`src/rtl/fetch_stall_controller.sv`:
```
// Fetch-stage controller: owns the PC, the IF/ID register and the ID/EX bubble
// request, and keeps stall-cycle statistics for performance monitoring.
module fetch_stall_controller #(
  parameter int unsigned     XLEN      = 32,
  parameter logic [XLEN-1:0] RESET_PC  = 32'h0000_0000,
  parameter logic [XLEN-1:0] NOP_INSTR = 32'h0000_0013,
  parameter int unsigned     CNT_W     = 16,
  parameter int unsigned     MAX_STALL = 4
) (
  input  logic             clk,
  input  logic             reset,
  input  logic             stall,
  input  logic             IF_pipeline_write_zero,
  input  logic             pc_write_zero,
  input  logic             branch_taken_E,
  input  logic [XLEN-1:0]  branch_target_E,
  input  logic [XLEN-1:0]  instr_F,
  input  logic             instr_valid_F,
  output logic [XLEN-1:0]  pc_F,
  output logic [XLEN-1:0]  instr_D,
  output logic [XLEN-1:0]  pc_D,
  output logic [XLEN-1:0]  pc_plus4_D,
  output logic             valid_D,
  output logic             bubble_E,
  output logic [CNT_W-1:0] stall_count,
  output logic             stall_err
);

  // Handshake: instr_valid_F qualifies instr_F for the current pc_F. There is no
  // ready; back-pressure is expressed by holding pc_F (pc_write_zero), so imem
  // simply re-presents the same address until it returns valid data.

  localparam int unsigned     CS_W   = $clog2(MAX_STALL + 1);
  localparam logic [CS_W-1:0] CS_MAX = CS_W'(MAX_STALL);
  localparam logic [CS_W:0]   CS_LIM = (CS_W + 1)'(MAX_STALL);

  logic [XLEN-1:0] pc_plus4_F;
  logic [XLEN-1:0] redirect_pc;
  logic [CS_W-1:0] cs_q;
  logic [CS_W:0]   cs_inc;
  logic            cs_hits_max;
  logic            count_sat;

  // Targets are word aligned; the low bits from EX are discarded.
  assign redirect_pc = {branch_target_E[XLEN-1:2], 2'b00};
  assign pc_plus4_F  = pc_F + XLEN'(4);

  assign cs_inc      = {1'b0, cs_q} + (CS_W + 1)'(1);
  assign cs_hits_max = stall && (cs_inc >= CS_LIM);
  assign count_sat   = (stall_count == {CNT_W{1'b1}});

  // Bubble reaches the ID/EX register at the same edge, so it must be combinational.
  assign bubble_E = !reset && (stall || branch_taken_E);

  // PC register: redirect beats every hold request.
  always_ff @(posedge clk) begin
    if (reset) begin
      pc_F <= RESET_PC;
    end else if (branch_taken_E) begin
      pc_F <= redirect_pc;
    end else if (pc_write_zero) begin
      pc_F <= pc_F;
    end else if (!instr_valid_F) begin
      pc_F <= pc_F;
    end else begin
      pc_F <= pc_plus4_F;
    end
  end

  // IF/ID register: a hold keeps the stalled instruction even if imem goes invalid.
  always_ff @(posedge clk) begin
    if (reset) begin
      instr_D    <= NOP_INSTR;
      pc_D       <= '0;
      pc_plus4_D <= '0;
      valid_D    <= 1'b0;
    end else if (branch_taken_E) begin
      instr_D    <= NOP_INSTR;
      pc_D       <= '0;
      pc_plus4_D <= '0;
      valid_D    <= 1'b0;
    end else if (IF_pipeline_write_zero) begin
      instr_D    <= instr_D;
      pc_D       <= pc_D;
      pc_plus4_D <= pc_plus4_D;
      valid_D    <= valid_D;
    end else if (!instr_valid_F) begin
      instr_D    <= NOP_INSTR;
      pc_D       <= '0;
      pc_plus4_D <= '0;
      valid_D    <= 1'b0;
    end else begin
      instr_D    <= instr_F;
      pc_D       <= pc_F;
      pc_plus4_D <= pc_plus4_F;
      valid_D    <= 1'b1;
    end
  end

  // Consecutive-stall tracking; counts even when a redirect wins the cycle.
  always_ff @(posedge clk) begin
    if (reset) begin
      cs_q      <= '0;
      stall_err <= 1'b0;
    end else begin
      if (!stall) begin
        cs_q <= '0;
      end else if (cs_q != CS_MAX) begin
        cs_q <= cs_inc[CS_W-1:0];
      end
      if (cs_hits_max) begin
        stall_err <= 1'b1;
      end
    end
  end

  // Lifetime stall cycles, saturating rather than wrapping.
  always_ff @(posedge clk) begin
    if (reset) begin
      stall_count <= '0;
    end else if (stall && !count_sat) begin
      stall_count <= stall_count + CNT_W'(1);
    end
  end

endmodule

```
`config.mk`:
```
export PLATFORM = asap7
export DESIGN_NAME = fetch_stall_controller
export DESIGN_NICKNAME = d
export VERILOG_FILES = /design/src/rtl/fetch_stall_controller.sv
export SDC_FILE = /design/constraint.sdc
export NUM_CORES = 1
export LEC_CHECK = 0
export BUFFER_PORTS_ARGS = -buffer_cell BUFx4_ASAP7_75t_R
export CORE_ASPECT_RATIO = 1.4
export CORE_MARGIN = 1
export CORE_UTILIZATION = 57
export CORNER = BC
export CTS_CLUSTER_DIAMETER = 50
export DETAILED_ROUTE_END_ITERATION = 8
export MAX_ROUTING_LAYER = M5
export PLACE_DENSITY = 0.86
export SLEW_MARGIN = 20
export SYNTH_ARGS = -nofsm -noshare
export SYNTH_HDL_FRONTEND = slang
export SYNTH_SLANG_ARGS = --single-unit
```
`constraint.sdc`:
```
# times in ps, capacitances in fF
create_clock -name clk -period 680 [get_ports clk]
set_clock_uncertainty 10 [all_clocks]
set_input_delay 68 -clock clk [delete_from_list [all_inputs] [get_ports clk]]
set_output_delay 68 -clock clk [all_outputs]
set_load 10 [all_outputs]
```
==> impl_metrics.ini, run 1 <==
[floorplan]
dieWidth_um = 13.2
dieArea_sq_um = 233
die_h_um = 17.7
start_util = 0.584
io_pins = 218
rows = 57
core_sq_um = 171

[sta]
finalCritPeriodShare = 0.451
rsz0062_at_grt = false
setup_slack_ps = 373
fmax_mhz = 3260
relSlewSlack = 0.383
final_max_slew_viol_count = 0
fin_crit_ps = 307
hold_violations = 0
tns_ps = 0
tightestPinTransition_ps = 197
finalSetupViolCount = 0

[detailed_routing]
drt_pre_antenna_iters = 4
routed_wl_mm = 2.40
drc = 0
first_iter_violations = 97
viasPerCell = 7.07
drtAntennaViolNets = 0
wl_per_cell_um = 2.19
vias = 7749

[cells_and_area]
fill_cells = 894
seqCellArea_sq_um = 41.7
fin_nets = 1041
multi_input_comb_area_sq_um = 47.1
n_antenna_cell = 0
drive_gt1_frac = 0.415
area_growth_pct = 26.4

[clock_tree]
clkLatencyLatePin_ps = 63
cts_setup_buffers = 0
cts-resized-gates = 0
cts-root-buf = BUFx4
cts_buffers = 17
cts_sinks = 143
holdBufCountCts = 0
path_clk_slew_ps = 13
htreeDepth = 4
cts_tree = built
clockBufferDepth = 2

[synthesis]
synthMostInstantiatedCell = INVx1
ys_types = 34
synth_ff_type = DFFHQNx1
syn_inst = 793
synthArstFlopShare = 0
ys_warn_count = 1
netlist_area_sq_um = 100
synthTopCellsByArea = DFFHQNx1 (42%), AO22x1 (8.7%), AND2x2 (8.4%)
yosysTopAreaCell = DFFHQNx1
ys_seq_area_frac = 0.417
synth_common_cells = INVx1 (151), DFFHQNx1 (143), AND2x2 (96)
synth_top_area_share = 0.417
synth.avg_cell_area_sq_um = 0.126
postSynthRegisterBits = 143

[worst_setup_path]
crit_arrival_ps = 350
path_class = reg -> reg
path_max_fanout = 17
critPathLaunchType = register
worst_setup_path_end_kind = register
worstPathRequired_ps = 723

[run_status]
status = completed

[placed_design]
gp_congestion = 0.611
port-buffer-count = 209
pre_cts_ws_ps = 342
dp_hpwl_mm = 1.72

[grt]
grt_pass1_wl_mm = 3.72
grtUsageTotal = 0.162
grt_overflow = 0
grt_max_degree = 92
grt_pass1_vias = 7256

[hold_path]
hold_path.class = in -> reg

[job]
maxCapViolations = 0

[power_and_ir_drop]
power_density_nw_per_um2 = 6340
power.leakage_nw = 81.3
irDropWorstVdd_mv = 4.51
## cell families (layout without fill, tap and decap cells)
family / Yosys count / in the layout / synth area share
and+or+nand+nor: 228 / 228 / 0.208
buffers and inverters: 209 / 393 / 0.112
AOI/OAI and AO/OA: 192 / 192 / 0.230
DFF: 143 / 143 / 0.417
xor gates and xnor gates: 20 / 20 / 0.0325
other: 1 / 6 / 0.000437
## area by class of cell
cell class	count	share of cell area
repair buffers	211	0.170
multi-input cells	440	0.373
clock inverters	9	0.00796
tie cells	6	0.00208
flip-flops and latches	143	0.330
clock buffers	22	0.0385
inverters	151	0.0523
well taps	114	0.0263
## power by group
group	internal, mW	switching (mW)	total, mW
Sequential	0.327	0.00849	0.336
Clock	0.211	0.138	0.349
Combinational	0.0495	0.0672	0.117
Total	0.588	0.214	0.802
## placed cells by master (no fill, tap or decap), types with 3 or more instances in the layout
cell,instances
BUFx4,210
INVx1,151
DFFHQNx1,143
AND2x2,96
AO22x1,66
OR3x1,35
OA21x2,28
AO21x1,25
AND3x1,24
NAND2x1,18
AO32x1,18
OR4x1,17
BUFx10,16
XNOR2x2,15
OAI21x1,13
OA211x2,12
NOR2x1,12
AOI21x1,12
OR2x2,8
OR5x1,7
AO221x1,7
TIELOx1,6
INVx3,5
NOR3x1,4
AND4x1,4
OAI22x1,3
XNOR2x1,3
AO33x2,3
BUFx24,3
## flip-flops by register name (all words and copies together), names as in the netlist
signal,flops
valid_D,1
stall_err,1
instr_D,32
cs_q,3
stall_count,16
pc_D,30
pc_plus4_D,30
pc_F,30
## through the flow
step,power [mW],hold slack [ps],util,instances,cell area (sq um)
2_1_floorplan,0.430,30.3,-,798,100
3_3_place_gp,0.461,32.2,0.704,1065,121
3_5_place_dp,0.462,33.1,0.704,1065,121
4_1_cts,0.803,13.6,0.738,1096,126
5_1_grt,0.816,11.4,0.738,1096,126
6_report,0.802,14.6,0.738,1096,126
## per-layer routing
| layer | wire [um] | GRT usage | up-vias |
|---|---|---|---|
| M3 | 1210 | 0.259 | 557 |
| M7 | 0 | - | - |
| M5 | 114 | 0.0454 | 0 |
| M2 | 817 | 0.254 | 4058 |
| M6 | 0 | - | 0 |
| M4 | 264 | 0.0492 | 140 |
| M1 | - | - | 2994 |
## worst paths after layout
| path | from | end | slack, ps | depth (start not counted) |
|---|---|---|---|---|
| worst min register to register | stall_count[6] | stall_count[6] | 34 | 1 |
| worst max register to register | pc_F[2] | pc_F[25] | 373 | 5 |
| worst min-delay path | stall | cs_q[1] | 15 | 2 |
| worst max-delay path | pc_F[2] | pc_F[25] | 373 | 5 |
## worst max-delay path, cell delays in order (launching register included)
cell,delay (ps)
DFFHQNx1,57
OR5x1,62
OR3x1,69
OR5x1,54
AOI211x1,13
OA21x2,21
(Power assumes the default switching activity.)
==> inputs of run 2 (changes only) <==
--- a/config.mk
+++ b/config.mk
@@ -8,12 +8,12 @@
 export BUFFER_PORTS_ARGS = -buffer_cell BUFx4_ASAP7_75t_R
 export CORE_ASPECT_RATIO = 1.4
 export CORE_MARGIN = 1
-export CORE_UTILIZATION = 57
+export CORE_UTILIZATION = 54
 export CORNER = BC
 export CTS_CLUSTER_DIAMETER = 50
 export DETAILED_ROUTE_END_ITERATION = 8
 export MAX_ROUTING_LAYER = M5
-export PLACE_DENSITY = 0.86
+export PLACE_DENSITY = 0.82
 export SLEW_MARGIN = 20
 export SYNTH_ARGS = -nofsm -noshare
 export SYNTH_HDL_FRONTEND = slang
==> constraint.sdc (replaced) <==
# times in ps, capacitances in fF
create_clock -name clk -period 290 [get_ports clk]
set_clock_uncertainty 10 [all_clocks]
set_input_delay 29 -clock clk [delete_from_list [all_inputs] [get_ports clk]]
set_output_delay 29 -clock clk [all_outputs]
set_load 10 [all_outputs]
==> run 2 against run 1 <==
Cell count increased by 13%. Largest cell class unchanged. First-iteration DRC count rose by 130%. Global-route usage shrank 0.12 points. Setup slack got worse by 350 ps. Fmax rose by 16%. Count of clock-buffer cells in the layout rose by 5. Register-to-register slack got worse by 350 ps. Sequential cell count unchanged. Non-clock buffer count up 136. Via count up 7.3%. Routed wire length grew 3.0%. Critical path depth up 2.
==> impl_metrics.ini, run 2 (same netlist as run 1, synthesis figures left out) <==
[sta]
tightestPinTransition_ps = 153
finalSetupViolCount = 0
fmax_mhz = 3790
fin_crit_ps = 264
finalCritPeriodShare = 0.910
relSlewSlack = 0.522
rsz0062_at_grt = false
tns_ps = 0
final_max_slew_viol_count = 0
hold_violations = 0

[cells_and_area]
multi_input_comb_area_sq_um = 47.1
drive_gt1_frac = 0.487
n_antenna_cell = 0
fin_nets = 1177
area_growth_pct = 36.4
fill_cells = 891
final_common_cell = BUFx4
seqCellArea_sq_um = 41.7
final_cells = 1237
layout_common_cells = BUFx4 (210), INVx1 (151), DFFHQNx1 (143), BUFx2 (128), AND2x2 (96)
largest_reg_flops = 32
top_register = instr_D

[power_and_ir_drop]
power_density_nw_per_um2 = 13900
power.leakage_nw = 87.9
irDropWorstVdd_mv = 4.40
finalPower_mw = 1.90

[floorplan]
core_sq_um = 182
rows = 59
io_pins = 218
start_util = 0.548
dieWidth_um = 13.5
dieArea_sq_um = 244
die_h_um = 18.1

[grt]
grt_overflow = 0
grt_pass1_wl_mm = 3.84
grt_pass1_vias = 7691
grtUsageTotal = 0.161
grt_max_degree = 91

[detailed_routing]
vias = 8313
routed_wl_mm = 2.48
drt_pre_antenna_iters = 4
drc = 0
viasPerCell = 6.72
drtAntennaViolNets = 0
wl_per_cell_um = 2.00
wl_m4_um = 270
wl_m2_um = 893
first_iter_violations = 221
wl_m3_mm = 1.20

[worst_setup_path]
rr_endpoint = pc_F[20]
path_class = reg -> reg
cp-startpoint = pc_F[6]
worst_setup_path_end_kind = register
r2r-start = pc_F[6]
path_max_fanout = 14
ff2ff_path_depth = 7
cp-endpoint = pc_F[20]
critPathLaunchType = register
worstPathRequired_ps = 336
r2r_setup_slack_ps = 26
crit_arrival_ps = 310

[clock_tree]
clockBufferDepth = 2
clkLatencyLatePin_ps = 62
path_clk_slew_ps = 12
cts-root-buf = BUFx4
cts_buffers = 17
cts_sinks = 143
cts_tree = built
cts-resized-gates = 0
htreeDepth = 4

[hold_path]
hold_path.class = in -> reg

[job]
maxCapViolations = 0

[placed_design]
dp_hpwl_mm = 1.67
gp_congestion = 0.608
port-buffer-count = 209
dpl.cell_count = 1078

[run_status]
status = completed
[run 2: cell types whose count changed in the layout (fill, tap and decap cells not counted)]
cell / previous run / this run
BUFx4f: 1 / 5
INVx3: 5 / 3
BUFx3: 2 / 8
INVx6: 1 / 0
BUFx12: 0 / 3
BUFx24: 3 / 1
CKINVDCx5p33: 1 / 0
BUFx2: 1 / 128
BUFx6f: 0 / 3
[run 2: what timing repair did]
item                      in CTS  in global routing
hold endpoints to repair      73                  4
hold buffers                 123                  4
setup buffers                  0                  0
[run 2: metrics by stage]
step                      instance area (sq um)  utilization  hold WS (ps)  setup slack, ps
after floorplan                             100            -          18.5             63.9
after global placement                      122        0.667          32.9             34.3
after detailed placement                    122        0.667          33.2             32.8
after CTS                                   136        0.747         0.118             31.2
after global routing                        136        0.748         0.975             22.3
final                                       136        0.748          3.51             26.1
[run 2: how the worst min path moves through the flow]
| stage | startpoint | to | slack [ps] | depth (start not counted) |
|---|---|---|---|---|
| global route | branch_target_E[14] | pc_F[14] | 1 | 4 |
| global placement | stall_count[6] | stall_count[6] | 33 | 1 |
| CTS | branch_target_E[13] | pc_F[13] | 0.1 | 4 |
| floorplan | stall | cs_q[1] | 18 | 1 |
| detailed placement | stall_count[6] | stall_count[6] | 33 | 1 |
| finish | branch_target_E[30] | pc_F[30] | 4 | 4 |
[run 2: worst max-delay path, stage by stage, from the launching register on]
cell,delay [ps]
DFFHQNx1,47
OR5x1,47
OR3x1,55
BUFx3,30
NOR2x1,13
AO221x1,27
AOI21x1,7
BUFx2,14
[run 2: cell type report]
cell class                      instances  share of cell area
Multi-Input combinational cell        440               0.345
Timing Repair Buffer                  347               0.233
Tap cell                              118              0.0252
Inverter                              151              0.0484
Clock inverter                          5             0.00310
Tie cell                                6             0.00192
Clock buffer                           27              0.0378
Sequential cell                       143               0.306
[run 2: report_power, final]
group,internal (mW),switching (mW),leakage [nW]
Clock,0.496,0.303,5.14
Sequential,0.768,0.0180,23.3
Combinational,0.146,0.170,59.4
[run 2: layer usage]
metal | up-vias | track usage | part of all wire
M6 | 0 | - | 0
M4 | 123 | 0.0406 | 0.11
M1 | 3267 | - | -
M5 | 0 | 0.0386 | 0.045
M2 | 4342 | 0.269 | 0.36
M7 | - | - | 0
M3 | 581 | 0.254 | 0.48
==> inputs of run 3 (changes only) <==
--- a/config.mk
+++ b/config.mk
@@ -14,6 +14,7 @@
 export DETAILED_ROUTE_END_ITERATION = 8
 export MAX_ROUTING_LAYER = M5
 export PLACE_DENSITY = 0.82
+export SETUP_SLACK_MARGIN = 50.0
 export SLEW_MARGIN = 20
 export SYNTH_ARGS = -nofsm -noshare
 export SYNTH_HDL_FRONTEND = slang
==> run 3 against run 2 <==
Sequential cell count stayed put. Non-clock buffer count is 4 higher. First-iteration DRC count is 3.6% lower. Routed wire length is 0.81% higher. Largest power group unchanged. Highest routed layer unchanged.
==> impl_metrics.ini, run 3 (same netlist as run 1, synthesis figures left out) <==
[detailed_routing]
wl_per_cell_um = 2.01
viasPerCell = 6.73
first_iter_violations = 213
routed_wl_mm = 2.50
drc = 0
drt_pre_antenna_iters = 4
drtAntennaViolNets = 0
vias = 8361

[cells_and_area]
area_growth_pct = 36.9
n_antenna_cell = 0
final_common_cell = BUFx4
drive_gt1_frac = 0.491
layout_common_cells = BUFx4 (210), INVx1 (151), DFFHQNx1 (143), BUFx2 (128), AND2x2 (96)
largest_reg_flops = 32
fin_nets = 1182
top_register = instr_D
fill_cells = 884
finalInstanceArea_sq_um = 137

[worst_setup_path]
slowest_delay_ps = 51
path_class = reg -> reg
path_max_fanout = 7
slowest_stage = OR5x2
critPathLaunchType = register
worstPathRequired_ps = 337
crit_arrival_ps = 284
worst_setup_path_end_kind = register
crit_chain = OR5x2 -> OR3x2 -> OR5x1 -> AO32x1 -> AND2x2

[placed_design]
gp_congestion = 0.608
dp_hpwl_mm = 1.67
pre_cts_ws_ps = 32.8
place_area_sq_um = 122
port-buffer-count = 209

[clock_tree]
cts_buffers = 17
htreeDepth = 4
cts_tree = built
path_clk_slew_ps = 11
clockBufferDepth = 2
cts_sinks = 143
cts-root-buf = BUFx4
clkLatencyLatePin_ps = 62

[run_status]
status = completed

[floorplan]
core_sq_um = 182
dieWidth_um = 13.5
rows = 59
io_pins = 218
dieArea_sq_um = 244
start_util = 0.548
die_h_um = 18.1

[power_and_ir_drop]
irDropWorstVdd_mv = 4.40
power_density_nw_per_um2 = 13900
power.leakage_nw = 88.6

[job]
maxCapViolations = 0

[sta]
relSlewSlack = 0.525
tightestPinTransition_ps = 152
rsz0062_at_grt = false
fmax_mhz = 4230
final_max_slew_viol_count = 0
finalSetupViolCount = 0
hold_ws_ps = 3.80
finalCritPeriodShare = 0.816
tns_ps = 0
fin_crit_ps = 237
hold_violations = 0
setup_slack_ps = 53.4

[grt]
grt_pass1_vias = 7732
grt_pass1_wl_mm = 3.87
grt_overflow = 0
grt_max_degree = 91
grtUsageTotal = 0.162

[hold_path]
hold_path.class = in -> reg
==> run 3: changes by cell type in the layout (fill, tap and decap cells not counted) <==
cell	previous run	this run
BUFx3	8	12
OR3x2	0	1
OR4x1	17	16
OR4x2	0	1
OR5x1	7	6
OR5x2	0	1
==> run 3: worst paths after layout <==
path	start	end	slack (ps)	cells after the start
worst max register to register	pc_F[6]	pc_plus4_D[24]	53	5
worst min register to register	stall_count[6]	stall_count[6]	33	1
worst min-delay path	branch_target_E[20]	pc_F[20]	4	5
worst max-delay path	pc_F[6]	pc_plus4_D[24]	53	5
==> run 3: area by class of cell <==
type	instances	area (sq um)	area share
Multi-Input combinational cell	441	47.3	0.345
Sequential cell	143	41.7	0.305
Timing Repair Buffer	351	32.1	0.234
Inverter	151	6.60	0.0482
Clock buffer	27	5.16	0.0377
Tap cell	118	3.44	0.0251
Clock inverter	5	0.423	0.00309
Tie cell	6	0.262	0.00192
==> run 3: critical path: cells and delay by family (launching register included) <==
| kind | cells | cell delay (ps) |
|---|---|---|
| compound gates | 1 | 25 |
| flops | 1 | 44 |
| simple gates | 4 | 148 |
==> run 3: metal layers <==
metal / part of all wire / wire, um / global-route usage / up-vias
M1: - / - / - / 3279
M2: 0.36 / 895 / 0.273 / 4376
M3: 0.49 / 1220 / 0.255 / 580
M4: 0.11 / 269 / 0.0403 / 126
M5: 0.045 / 113 / 0.0386 / 0
M6: 0 / 0 / - / 0
M7: 0 / 0 / - / -
==> run 3: report_power, final <==
part	internal, mW	leakage (nW)	total (mW)	switching (mW)
combinational	0.147	60.2	0.318	0.170
sequential	0.768	23.3	0.786	0.0179
clock	0.496	5.14	0.799	0.304
==> run 3: repair_timing <==
item | in CTS | in global routing
endpoints found under the setup margin | 25 | 6
cloned | 1 | 0
endpoints found under the hold margin | 73 | 4
setup buffers | 2 | 2
resized for setup | 1 | 2
pin swaps | 1 | 0
hold buffers | 123 | 4
==> run 3: stage by stage <==
step | instances | utilization | total power, mW
floorplan | 798 | - | 1.01
detailed placement | 1078 | 0.667 | 1.08
CTS | 1236 | 0.748 | 1.90
global route | 1242 | 0.751 | 1.94
global placement | 1078 | 0.667 | 1.08
finish | 1242 | 0.751 | 1.90
